$ cat src/rtl/mlp_layer_sequencer.sv
// rtl/mlp_layer_sequencer.sv - frame sequencer driving a chain of fc_layer stages
// Each layer walks EMPTY -> FULL -> ARMED -> RUN; starts are gated by downstream space.
module mlp_layer_sequencer #(
  parameter int num_layers    = 5,
  parameter int start_timeout = 15,
  parameter int cnt_width     = 16
) (
  input  logic                          clk,
  input  logic                          rst,
  input  logic                          i_frame_valid,
  output logic                          o_frame_ready,
  input  logic [num_layers-1:0]         i_layer_busy,
  output logic [num_layers-1:0]         o_layer_start,
  output logic                          o_result_valid,
  input  logic                          i_result_ready,
  output logic                          o_error,
  output logic [$clog2(num_layers)-1:0] o_err_layer,
  output logic [cnt_width-1:0]          o_frames_done
);

  localparam int EW = $clog2(num_layers);
  localparam int TW = $clog2(start_timeout + 1);
  localparam logic [TW-1:0] TMO_LAST = TW'(start_timeout - 1);
  localparam logic [TW-1:0] TMR_ONE  = TW'(1);
  localparam logic [cnt_width-1:0] CNT_ONE = cnt_width'(1);

  localparam logic [1:0] ST_EMPTY = 2'd0;
  localparam logic [1:0] ST_FULL  = 2'd1;
  localparam logic [1:0] ST_ARMED = 2'd2;
  localparam logic [1:0] ST_RUN   = 2'd3;

  logic [num_layers-1:0][1:0]    state_q, state_d;
  logic [num_layers-1:0][TW-1:0] tmr_q, tmr_d;
  logic                          result_valid_q, result_valid_d;
  logic                          error_q, error_d;
  logic [EW-1:0]                 err_layer_q, err_layer_d;
  logic [cnt_width-1:0]          frames_done_q, frames_done_d;

  logic [num_layers-1:0] empty_v;
  logic [num_layers-1:0] full_v;
  logic [num_layers-1:0] done_v;
  logic [num_layers-1:0] free_v;
  logic [num_layers-1:0] fire_v;
  logic [num_layers-1:0] fill_v;
  logic                  accept;
  logic                  err_found;

  always_comb begin
    empty_v = '0;
    full_v  = '0;
    done_v  = '0;
    for (int k = 0; k < num_layers; k++) begin
      empty_v[k] = (state_q[k] == ST_EMPTY);
      full_v[k]  = (state_q[k] == ST_FULL);
      done_v[k]  = (state_q[k] == ST_RUN) && !i_layer_busy[k];
    end
  end

  // A layer may start only if the next stage (or the result slot) is free,
  // judged on registered state so a completing neighbour frees it a cycle later.
  assign free_v = {!result_valid_q, empty_v[num_layers-1:1]};
  assign fire_v = full_v & free_v & {num_layers{!error_q}};

  assign o_frame_ready = empty_v[0] && !error_q;
  assign accept        = i_frame_valid && o_frame_ready;
  assign fill_v        = {done_v[num_layers-2:0], accept};

  always_comb begin
    state_d     = state_q;
    tmr_d       = tmr_q;
    error_d     = error_q;
    err_layer_d = err_layer_q;
    err_found   = error_q;
    for (int k = 0; k < num_layers; k++) begin
      case (state_q[k])
        ST_EMPTY: begin
          if (fill_v[k]) state_d[k] = ST_FULL;
        end
        ST_FULL: begin
          if (fire_v[k]) begin
            state_d[k] = ST_ARMED;
            tmr_d[k]   = '0;
          end
        end
        ST_ARMED: begin
          if (i_layer_busy[k]) begin
            state_d[k] = ST_RUN;
          end else if (tmr_q[k] == TMO_LAST) begin
            // Ascending scan: the lowest timed-out index wins the latch.
            state_d[k] = ST_FULL;
            if (!err_found) begin
              error_d     = 1'b1;
              err_layer_d = EW'(k);
              err_found   = 1'b1;
            end
          end else begin
            tmr_d[k] = tmr_q[k] + TMR_ONE;
          end
        end
        default: begin
          if (!i_layer_busy[k]) state_d[k] = ST_EMPTY;
        end
      endcase
    end
  end

  always_comb begin
    result_valid_d = result_valid_q;
    frames_done_d  = frames_done_q;
    if (result_valid_q && i_result_ready) begin
      result_valid_d = 1'b0;
      frames_done_d  = frames_done_q + CNT_ONE;
    end
    if (done_v[num_layers-1]) result_valid_d = 1'b1;
  end

  always_ff @(posedge clk or negedge rst) begin
    if (!rst) begin
      state_q        <= '0;
      tmr_q          <= '0;
      result_valid_q <= 1'b0;
      error_q        <= 1'b0;
      err_layer_q    <= '0;
      frames_done_q  <= '0;
    end else begin
      state_q        <= state_d;
      tmr_q          <= tmr_d;
      result_valid_q <= result_valid_d;
      error_q        <= error_d;
      err_layer_q    <= err_layer_d;
      frames_done_q  <= frames_done_d;
    end
  end

  assign o_layer_start  = fire_v;
  assign o_result_valid = result_valid_q;
  assign o_error        = error_q;
  assign o_err_layer    = err_layer_q;
  assign o_frames_done  = frames_done_q;

endmodule

$ cat config.mk
export PLATFORM = asap7
export DESIGN_NAME = mlp_layer_sequencer
export DESIGN_NICKNAME = d
export VERILOG_FILES = /design/src/rtl/mlp_layer_sequencer.sv
export SDC_FILE = /design/constraint.sdc
export NUM_CORES = 1
export LEC_CHECK = 0
export BUFFER_PORTS_ARGS = -buffer_cell BUFx4_ASAP7_75t_R
export CAP_MARGIN = 10
export CORE_AREA = 1.5 1.5 11.8 12
export CORNER = TC
export CTS_BUF_LIST = BUFx4_ASAP7_75t_R
export CTS_CLUSTER_SIZE = 30
export DETAILED_ROUTE_END_ITERATION = 8
export DIE_AREA = 0 0 13.3 13.5
export SLEW_MARGIN = 30
export SYNTH_ARGS = -nofsm -noshare
export SYNTH_HDL_FRONTEND = slang
export SYNTH_SLANG_ARGS = --single-unit
$ cat constraint.sdc
# times in ps, capacitances in fF
create_clock -name clk -period 260 [get_ports clk]
set_clock_uncertainty 20 [all_clocks]
set_input_delay 26 -clock clk [delete_from_list [all_inputs] [get_ports clk]]
set_output_delay 26 -clock clk [all_outputs]
set_load 0.5 [all_outputs]
== Yosys cells after proc, flatten, opt, wreduce, memory -nomap -nowiden ==
Index checks and enable logic that the tools add are counted.

* Register bits after elaboration: 51
* Output and inout port bits: 27
* Logic and storage cells: 195

* Eq/ne operators: 50
* Add/sub/neg operators: 6
* Reduce and logical (&&, ||, !) cells: 36
* Mux-type cells: 87
* Bitwise gates (word level): 2

{| class="wikitable"
|+ Operator list
! kind !! count
|-
| 3-bit 2-to-1 mux || 20
|-
| 4-bit 2-to-1 mux || 15
|-
| 2-bit 2-to-1 mux || 25
|-
| 4-bit case mux with 2 select lines || 5
|-
| 4-bit AND reduction || 10
|-
| 2-bit inequality test, second input constant || 19
|-
| 2-bit case mux with 3 select lines || 5
|-
| 4-bit by 1-bit adder with 4-bit output, second input constant || 5
|-
| 2-bit equality test, second input constant || 10
|-
| 4-bit equality test, second input constant || 5
|-
| 4-bit by 1-bit inequality test with 1-bit output, second input constant || 5
|-
| 1-bit 2-to-1 mux || 17
|-
| 16-bit by 1-bit adder with 16-bit output, second input constant || 1
|-
| 3-bit inequality test, second input constant || 5
|-
| 2-bit nonzero test || 6
|-
| 5-bit AND || 2
|-
| 2-bit by 1-bit equality test with 1-bit output, second input constant || 5
|-
| 2-bit logical NOT || 5
|-
| 1-bit logical AND || 8
|-
| 1-bit logical NOT || 7
|-
| 2-bit by 1-bit inequality test with 1-bit output, second input constant || 1
|}

== Longest topological paths before layout ==
Gate-level depths: netlist (run 1).

* Depth in word-level cells: 20
* Gate-level depth with buffers: 6
* Gate-level depth less buffers: 5

== Least setup slack after synthesis (run 1) ==
OpenSTA, ideal clock, no wires.

* Kind: flip-flop to flip-flop
* Start: register result_valid_q, in the netlist o_result_valid
* End: register frames_done_q[15], in the netlist o_frames_done[15]
* Setup time: 24.1 ps
* Arrival: 242.6 ps
* Cell stages (with the launch flop): 5
* Path slack: -26.7 ps
* Period minus slack after synthesis: 286.7 ps
* Required time: 215.9 ps
* Cell sequence: DFFASRHQNx1 OR4x2 OR4x2 OR5x1 XNOR2x1

* Cells in the longest elaborated chain, start to end: 1

{| class="wikitable"
|+ Ends and longest elaborated chain
! item !! line !! RTL
|-
| start, declared || 34 || <nowiki>logic result_valid_q, result_valid_d;</nowiki>
|-
| start signal, assigned || 128 || <nowiki>result_valid_q <= result_valid_d;</nowiki>
|-
| 1-bit logical AND || 110 || <nowiki>if (result_valid_q && i_result_ready) begin</nowiki>
|-
| end signal, assigned || 131 || <nowiki>frames_done_q <= frames_done_d;</nowiki>
|-
| end, declared || 37 || <nowiki>logic [cnt_width-1:0] frames_done_q, frames_done_d;</nowiki>
|}

No other way between the ends.
A chain may end at the register's enable or synchronous reset.

== Worst setup path after layout (run 1) ==
* Start: register state_q[7] in the netlist's numbering
* End: output o_layer_start[2]

* Cells in the longest elaborated chain, start to end: 3

{| class="wikitable"
|+ Ends and longest elaborated chain
! item !! line !! RTL
|-
| start, declared || 32 || <nowiki>logic [num_layers-1:0][1:0] state_q, state_d;</nowiki>
|-
| start signal, assigned || 126 || <nowiki>state_q <= state_d;</nowiki>
|-
| 2-bit logical NOT || 53 || <nowiki>empty_v[k] = (state_q[k] == ST_EMPTY);</nowiki>
|-
| 5-bit AND (2 in a row) || 62 || <nowiki>assign fire_v = full_v & free_v & {num_layers{!error_q}};</nowiki>
|-
| end, declared || 13 || <nowiki>output logic [num_layers-1:0] o_layer_start,</nowiki>
|}

No other way between the ends.

==> reports/qor.txt, run 1 <==
status - complete, but fails checks
failing checks - negative hold slack, negative setup slack
part of the power in registers - 0.360
Post-DP HPWL - 602 microns
Worst VDD drop - 0.00498 V
core area - 105 sq um
WL/cell - 1.52 microns
Syn Inst Count - 292
RSZ-0062 raised after global routing - true
hold slack - -3.45 ps
Die Y - 13.5 microns
Clock Latency Late Sink - 58 ps
starting density of the core - 0.390
layout overhead on the synthesized area - 39.5%
Num CTS Buffers - 5
# IOs - 36
final hold violation count - 2
Num Clock Sinks - 51
Synth cell types - 30
PnR Total Power - 0.000930 W
Sw Share - 0.369
Final nets - 465
Slew HR - 0.475
H-tree Lvls - 2
GPL Wtd Cong - 0.519
Worst Slack Setup Final - -27.2 ps
combinational power share - 0.519
most common cell in the synthesized netlist - INVx1
max-slew violation count - 0
commonest cells in the netlist - INVx1, DFFASRHQNx1, AO21x1
Tmin final - 287 ps
setup violators final - 12
multi-input logic area - 19.4 sq um
Fmax - 3480 MHz
worst-margin pin slew - 168 ps
synthesized area - 41.1 sq um
WL final - 808 microns
# DRC - 0
Yosys top cell area share - 0.471
switching power - 0.000344 W
data arrival time of the worst path - 241 ps
Worst Hold Class - in -> async
Syn Area/Cell - 0.141 sq um
largest net degree at the start of global routing - 52
ys async rst share - 1.00
leading area contributor after synthesis - DFFASRHQNx1
Final Cycle Share - 1.10
maxcap violations - 0
n_diodes - 0
pre-CTS setup slack - -8.36 ps
DRT iter0 DRCs - 53
P_leak - 48.3 nW
CP max FO - 2
layout filler cell count - 599
Register Area - 19.3 sq um
Synth area leaders - DFFASRHQNx1, XNOR2x2, INVx1
post-DR vias/cell - 5.95
pwr dens - 16200 nW/um^2
GR Util All Layers - 0.0567
Synthesis Warnings - 1
PortBufs - 35
Die Footprint - 180 sq um
clock slew at reported path FFs - 28 ps
vias in the first global route - 3051
GR Overflow Total - 0
CTS root buffer - BUFx4
FP Rows - 38
Worst setup EP type - output pin
CTS Buffer Depth - 2
routed via count - 3173
first-pass GRT wire length - 1370 microns
Yosys reg bits - 51
Clk pwr share - 0.121
number of routed nets with antenna violations - 0
critical path type - reg -> out
Critical Path Start Type - register
Die Span X - 13.3 microns
Pre-antenna DRT Iters - 3
Main synth FF type - DFFASRHQNx1
layout cell share with drive strength beyond 1 - 0.389
worst endpoint required time - 214 ps
register area share after synthesis - 0.471
CTS tree - built
internal power - 0.000586 W
[cell type report]
class                           count  share of cell area
Multi-Input combinational cell    179               0.338
Sequential cell                    51               0.338
Timing Repair Buffer              113               0.190
Inverter                           55              0.0441
Tie cell                           51              0.0390
Tap cell                           76              0.0387
Clock buffer                        5             0.00891
Clock inverter                      3             0.00331
[per-layer routing]
metal	track usage	vias up	wire length, microns
M2	0.128	1730	322
M5	0.0148	0	22
M1	-	1265	-
M3	0.116	151	400
M4	0.0177	27	63
M7	0	-	0
M6	0	0	0
[timing repair]
| item | 4_1_cts | 5_1_grt |
|---|---|---|
| setup endpoints to repair | 13 | 21 |
| hold buffers | 11 | 0 |
| hold endpoints to repair | 65 | 0 |
| gates resized for setup | 18 | 16 |
| setup buffers | 20 | 9 |
| pin swaps | 15 | 19 |
[placed cells by master (no fill, tap or decap), types with 6 or more instances in the layout]
| cell | count |
|---|---|
| OR3x1 | 15 |
| OR4x1 | 15 |
| DFFASRHQNx1 | 51 |
| NOR2x1 | 12 |
| BUFx3 | 61 |
| OAI21x1 | 10 |
| OA21x2 | 7 |
| INVx1 | 47 |
| BUFx2 | 9 |
| TIEHIx1 | 51 |
| BUFx6f | 10 |
| XNOR2x2 | 15 |
| NAND2x1 | 9 |
| AOI21x1 | 6 |
| AND2x2 | 8 |
| AND3x1 | 19 |
| BUFx4 | 33 |
| INVx2 | 10 |
| AO21x1 | 24 |
[through the flow]
stage	instances	hold slack, ps	utilization	setup TNS [ps]	cell area [sq um]
2_1_floorplan	342	-15.2	-	-68.3	43.4
3_3_place_gp	488	35.0	0.497	-8.38	52.4
3_5_place_dp	488	35.3	0.497	-14.6	52.4
4_1_cts	527	4.48	0.534	-154	56.2
5_1_grt	533	3.98	0.544	-257	57.3
6_report	533	-3.45	0.544	-155	57.3
[worst paths after layout]
| kind | from | to | slack (ps) | cells after the start |
|---|---|---|---|---|
| hold / removal | rst | tmr_q[7]$_DFFE_PN0P_ | -3 | 3 |
| hold reg to reg | o_frames_done[15]$_DFFE_PN0P_ | o_frames_done[15]$_DFFE_PN0P_ | 44 | 2 |
| max in group asynchronous | rst | o_result_valid$_DFFE_PN0P_ | 176 | 3 |
| setup reg to reg | o_result_valid$_DFFE_PN0P_ | o_frames_done[9]$_DFFE_PN0P_ | -13 | 7 |
| setup / recovery | state_q[7]$_DFFE_PN0P_ | o_layer_start[2] | -27 | 6 |
| min in group clk | i_layer_busy[2] | state_q[5]$_DFFE_PN0P_ | 6 | 4 |
[flip-flops by register name (all words and copies together), names as in the netlist]
name	count
state_q	10
o_err_layer	3
o_error	1
o_frames_done	16
tmr_q	20
o_result_valid	1
[worst max-delay path, stage by stage, from the launching register on]
cell         delay (ps)
DFFASRHQNx1          62
BUFx3                23
BUFx6f               16
AND4x1               35
NAND2x1              16
INVx2                13
BUFx6f               16
[power groups by stage]
stage	Clock [W]	Combinational [W]	Sequential (W)
2_1_floorplan	0	0.000270	0.000354
3_3_place_gp	0	0.000420	0.000342
3_5_place_dp	0	0.000422	0.000342
4_1_cts	0.000116	0.000476	0.000334
5_1_grt	0.000123	0.000510	0.000340
6_report	0.000112	0.000483	0.000335
[cell families after synthesis]
family / Yosys count / synth area share
AOI/OAI and AO/OA: 59 / 0.153
DFF: 51 / 0.471
other: 1 / 0.00107
and+or+nand+nor: 102 / 0.234
buffers and inverters: 61 / 0.0696
xor gates and xnor gates: 18 / 0.0710
Note: power is estimated with default switching activity, not from simulation.
==> inputs of run 2 (changes only) <==
REMOVE_ABC_BUFFERS = 1   (was not set)
==> reports/qor.txt, run 2 (synthesized netlist as in run 1, its figures left out) <==
most frequent cells in the layout - BUFx3, DFFASRHQNx1, TIEHIx1
DRT iter0 DRCs - 59 (+11%)
Die Span X - 13.3 microns (unchanged)
Post-DP Area - 52.6 sq um (+0.45%)
CTS root buffer - BUFx4
GR Overflow Total - 0 (unchanged)
Pre-antenna DRT Iters - 4 (+1)
maxcap violations - 0 (unchanged)
worst-margin pin slew - 166 ps (-2.41 ps)
Critical Path Start Type - register
grt M4 use - 0.0171 (-0.000656)
CP max FO - 3 (+1)
CTS Buffer Depth - 2 (unchanged)
Post-DP HPWL - 610 microns (+1.3%)
max reg flops - 20 (unchanged)
vias in the first global route - 3079 (+0.92%)
data arrival time of the worst path - 245 ps (+4 ps)
hold slack - -0.210 ps (+3.24 ps)
status - complete, but fails checks
most common cell after layout, fill and taps aside - BUFx3
worst endpoint required time - 214 ps (about the same)
RSZ-0062 raised after global routing - true
Worst setup EP type - output pin
clock slew at reported path FFs - 30 ps (+2 ps)
PortBufs - 35 (unchanged)
Post-Route Setup TNS - -232 ps (-77.0 ps)
number of routed nets with antenna violations - 0 (unchanged)
pwr dens - 16500 nW/um^2 (+1.5%)
Final Cycle Share - 1.12 (+0.0144)
busiest grt layer - M2
Worst Hold Class - in -> async
Fmax - 3440 MHz (-1.3%)
Slew HR - 0.482 (+0.00753)
core area - 105 sq um (unchanged)
FP Rows - 38 (unchanged)
starting density of the core - 0.390 (unchanged)
WL final - 838 microns (+3.7%)
placed cell count - 492 (+0.82%)
Die Footprint - 180 sq um (unchanged)
post-DR vias/cell - 6.10 (+2.4%)
Num Clock Sinks - 51 (unchanged)
# IOs - 36 (unchanged)
Clock Latency Late Sink - 61 ps (+2 ps)
max-slew violation count - 0 (unchanged)
H-tree Lvls - 2 (unchanged)
Worst Slack Setup Final - -31.0 ps (-3.74 ps)
Final Non-Filler Cells - 538 (+0.94%)
M2 usage - 0.126 (-0.00177)
GR Util All Layers - 0.0579 (+0.00129)
routed via count - 3281 (+3.4%)
P_leak - 48.6 nW (+0.57%)
PnR Total Power - 0.000953 W (+2.5%)
most flop-heavy register - tmr_q
# DRC - 0 (unchanged)
layout cell share with drive strength beyond 1 - 0.396 (+0.00661)
M3 Track Usage GR - 0.122 (+0.00610)
n_diodes - 0 (unchanged)
Final nets - 470 (+1.1%)
first-pass GRT wire length - 1390 microns (+1.2%)
largest net degree at the start of global routing - 52 (unchanged)
layout filler cell count - 584 (-2.5%)
failing checks - negative hold slack, negative setup slack
final hold violation count - 2 (unchanged)
layout overhead on the synthesized area - 40.8%
WL/cell - 1.56 microns (+2.7%)
Die Y - 13.5 microns (unchanged)
Num CTS Buffers - 5 (unchanged)
GPL Wtd Cong - 0.544 (+4.9%)
CTS tree - built
critical path type - reg -> out
setup violators final - 13 (+1)
Tmin final - 291 ps (+3.74 ps)
Layout Utilization - 0.549 (+0.00526)
cell area after layout - 57.8 sq um (+0.97%)
Worst VDD drop - 0.00718 V (+44%)
==> run 2: layout make-up <==
class,count,area [sq um],area share
sequential,51,19.3,0.334
multi-input combinational,179,19.1,0.331
timing repair buffer,118,11.4,0.196
inverter,55,2.58,0.0446
tie,51,2.23,0.0386
tap,76,2.22,0.0383
clock buffer,5,0.510,0.00883
clock inverter,3,0.437,0.00757
==> run 2: path summary, 6_finish.rpt <==
path | start | endpoint | slack (ps) | depth (start not counted)
max | state_q[2]$_DFFE_PN0P_ | o_layer_start[1] | -31 | 4
min | rst | tmr_q[1]$_DFFE_PN0P_ | -0.2 | 3
max reg2reg | o_result_valid$_DFFE_PN0P_ | o_frames_done[9]$_DFFE_PN0P_ | -20 | 7
min reg2reg | o_frames_done[15]$_DFFE_PN0P_ | o_frames_done[15]$_DFFE_PN0P_ | 47 | 2
max in group asynchronous | rst | o_frames_done[2]$_DFFE_PN0P_ | 175 | 3
min in group clk | i_layer_busy[4] | o_result_valid$_DFFE_PN0P_ | 2 | 4
==> run 2: where the power goes <==
group | switching [W] | internal (W) | total (W)
Clock | 0.0000788 | 0.0000401 | 0.000119
Combinational | 0.000226 | 0.000274 | 0.000500
Sequential | 0.0000498 | 0.000284 | 0.000334
Total | 0.000354 | 0.000599 | 0.000953
==> run 2: what timing repair did <==
action	CTS	global route
hold buffers	11	0
pin swaps	11	8
gates resized for setup	19	18
endpoints found under the hold margin	65	0
cloned	0	0
setup endpoints to repair	13	20
setup buffers	17	11
==> run 2: worst max-delay path: stages, from the launching register on <==
cell and delay (ps):
DFFASRHQNx1 70, INVx1 24, AND4x2 45, AND2x2 23, BUFx4 22
==> run 2: layer usage <==
layer	vias up	wire, microns	part of all wire
M7	-	0	0
M6	0	0	0
M5	0	24	0.029
M4	31	50	0.060
M3	136	441	0.53
M2	1839	322	0.38
M1	1275	-	-
==> run 2: stage by stage <==
step,hold slack (ps),worst slack (ps)
global placement,35.4,-7.87
detailed placement,35.2,-10.7
finish,-0.210,-31.0
floorplan,-15.2,-26.7
CTS,1.75,-34.2
global route,1.05,-40.1
==> inputs of run 3 (changes only) <==
RECOVER_POWER = 50   (was not set)
==> reports/qor.txt, run 3 (synthesized netlist as in run 1, its figures left out) <==
# IOs - 36 (unchanged)
core area - 105 sq um (unchanged)
CTS tree - built
Worst VDD drop - 0.00718 V (about the same)
Final Cycle Share - 1.12 (unchanged)
critical path type - reg -> out
DRT iter0 DRCs - 59 (unchanged)
Buf/Inv on CP - 2 (unchanged)
Worst setup EP type - output pin
Num CTS Buffers - 5 (unchanged)
slowest CP cell - DFFASRHQNx1
P_leak - 48.5 nW (about the same)
GR Overflow Total - 0 (unchanged)
multi-input logic area - 19.1 sq um (unchanged)
GR Util All Layers - 0.0579 (unchanged)
RSZ-0062 raised after global routing - true
hold path startpoint - i_layer_busy[4]
routed wl M4 - 50 microns (unchanged)
Die Span X - 13.3 microns (unchanged)
GPL Wtd Cong - 0.544 (unchanged)
starting density of the core - 0.390 (unchanged)
Critical R2R Launch - o_result_valid$_DFFE_PN0P_
Worst Hold Class - in -> reg
Register Area - 19.3 sq um (unchanged)
maxcap violations - 0 (unchanged)
CP Launch Point - state_q[2]$_DFFE_PN0P_
status - complete, but fails checks
worst-margin pin slew - 234 ps (+68.0 ps)
layout overhead on the synthesized area - 40.8% (about the same)
Tmin final - 291 ps (unchanged)
most frequent cells in the layout - BUFx3, DFFASRHQNx1, TIEHIx1
Die Footprint - 180 sq um (unchanged)
data arrival time of the worst path - 245 ps (about the same)
clock slew at reported path FFs - 31 ps (about the same)
H-tree Lvls - 2 (unchanged)
WL M2 - 322 microns (unchanged)
worst endpoint required time - 214 ps (about the same)
largest net degree at the start of global routing - 52 (unchanged)
Die Y - 13.5 microns (unchanged)
FP Rows - 38 (unchanged)
pwr dens - 16500 nW/um^2 (about the same)
Post-DP HPWL - 610 microns (unchanged)
Slew HR - 0.270 (-0.213)
max reg flops - 20 (unchanged)
post-DR vias/cell - 6.10 (unchanged)
vias in the first global route - 3079 (unchanged)
# DRC - 0 (unchanged)
detailed-routed wire length on M3 - 441 microns (unchanged)
failing checks - negative setup slack
Worst Slack Setup Final - -31.0 ps (unchanged)
Final nets - 470 (unchanged)
most common cell after layout, fill and taps aside - BUFx3
number of routed nets with antenna violations - 0 (unchanged)
most flop-heavy register - tmr_q
max-slew violation count - 0 (unchanged)
CP Cell Sequence - INVx1 > AND4x2 > AND2x2 > BUFx4
setup violators final - 13 (unchanged)
CP max FO - 3 (unchanged)
hold slack - 2.24 ps (+2.45 ps)
n_diodes - 0 (unchanged)
Num Clock Sinks - 51 (unchanged)
layout cell share with drive strength beyond 1 - 0.396 (unchanged)
WL/cell - 1.56 microns (unchanged)
Clock Latency Late Sink - 61 ps (about the same)
Fmax - 3440 MHz (unchanged)
top routing layer used - M5
first-pass GRT wire length - 1390 microns (unchanged)
final hold violation count - 0 (-2)
Critical Path Start Type - register
WL final - 838 microns (unchanged)
CTS root buffer - BUFx4
Pre-antenna DRT Iters - 4 (unchanged)
CP max stage delay - 70 ps (about the same)
Largest delay share family, worst path - flip-flops
CTS Buffer Depth - 2 (unchanged)
PortBufs - 35 (unchanged)
Layout Utilization - 0.549 (about the same)
layout filler cell count - 583 (-0.17%)
routed via count - 3281 (unchanged)
## run 3: tightest hold or removal path: cells and delay by family
family,cells,cell delay (ps)
AOI/OAI and AO/OA,1,27
buffers and inverters,3,49
## run 3: stage by stage
| step | setup slack, ps | cells | cell area [sq um] | power, W | setup TNS (ps) |
|---|---|---|---|---|---|
| 2_1_floorplan | -26.7 | 336 | 42.8 | 0.000611 | -96.3 |
| 3_3_place_gp | -7.87 | 492 | 52.6 | 0.000771 | -14.9 |
| 3_5_place_dp | -10.7 | 492 | 52.6 | 0.000774 | -23.9 |
| 4_1_cts | -34.2 | 528 | 56.4 | 0.000936 | -177 |
| 5_1_grt | -40.1 | 538 | 57.8 | 0.000993 | -344 |
| 6_report | -31.0 | 538 | 57.8 | 0.000953 | -232 |
## run 3: where the power goes
part / switching (W) / leakage (nW) / internal, W / total (W)
registers: 0.0000498 / 8.40 / 0.000284 / 0.000334
logic: 0.000226 / 39.3 / 0.000274 / 0.000500
clock network: 0.0000788 / 0.841 / 0.0000401 / 0.000119
## run 3: final cells by class
class / instances / share of cell area
Clock buffer: 5 / 0.00883
Tie cell: 51 / 0.0386
Multi-Input combinational cell: 179 / 0.331
Inverter: 55 / 0.0447
Clock inverter: 3 / 0.00757
Timing Repair Buffer: 118 / 0.196
Sequential cell: 51 / 0.335
Tap cell: 76 / 0.0383
## run 3: timing repair
action,4_1_cts,5_1_grt
setup buffers,17,11
hold buffers,11,0
resized for setup,19,18
endpoints found under the hold margin,65,0
pin swaps,11,8
setup endpoints to repair,13,20
## run 3: routing by layer
metal	up-vias	GRT usage
M7	-	0
M4	31	0.0171
M5	0	0.0171
M6	0	0
M2	1839	0.126
M3	136	0.122
M1	1275	-
## run 3: final timing paths
| kind | slack [ps] | cells past startpoint | to |
|---|---|---|---|
| setup / recovery | -31 | 4 | o_layer_start[1] |
| hold / removal | 2 | 4 | o_result_valid$_DFFE_PN0P_ |
| setup reg to reg | -20 | 7 | o_frames_done[9]$_DFFE_PN0P_ |
| hold reg to reg | 47 | 2 | o_frames_done[15]$_DFFE_PN0P_ |
| max in group asynchronous | 146 | 3 | o_frames_done[2]$_DFFE_PN0P_ |
| min in group asynchronous | 22 | 3 | tmr_q[1]$_DFFE_PN0P_ |
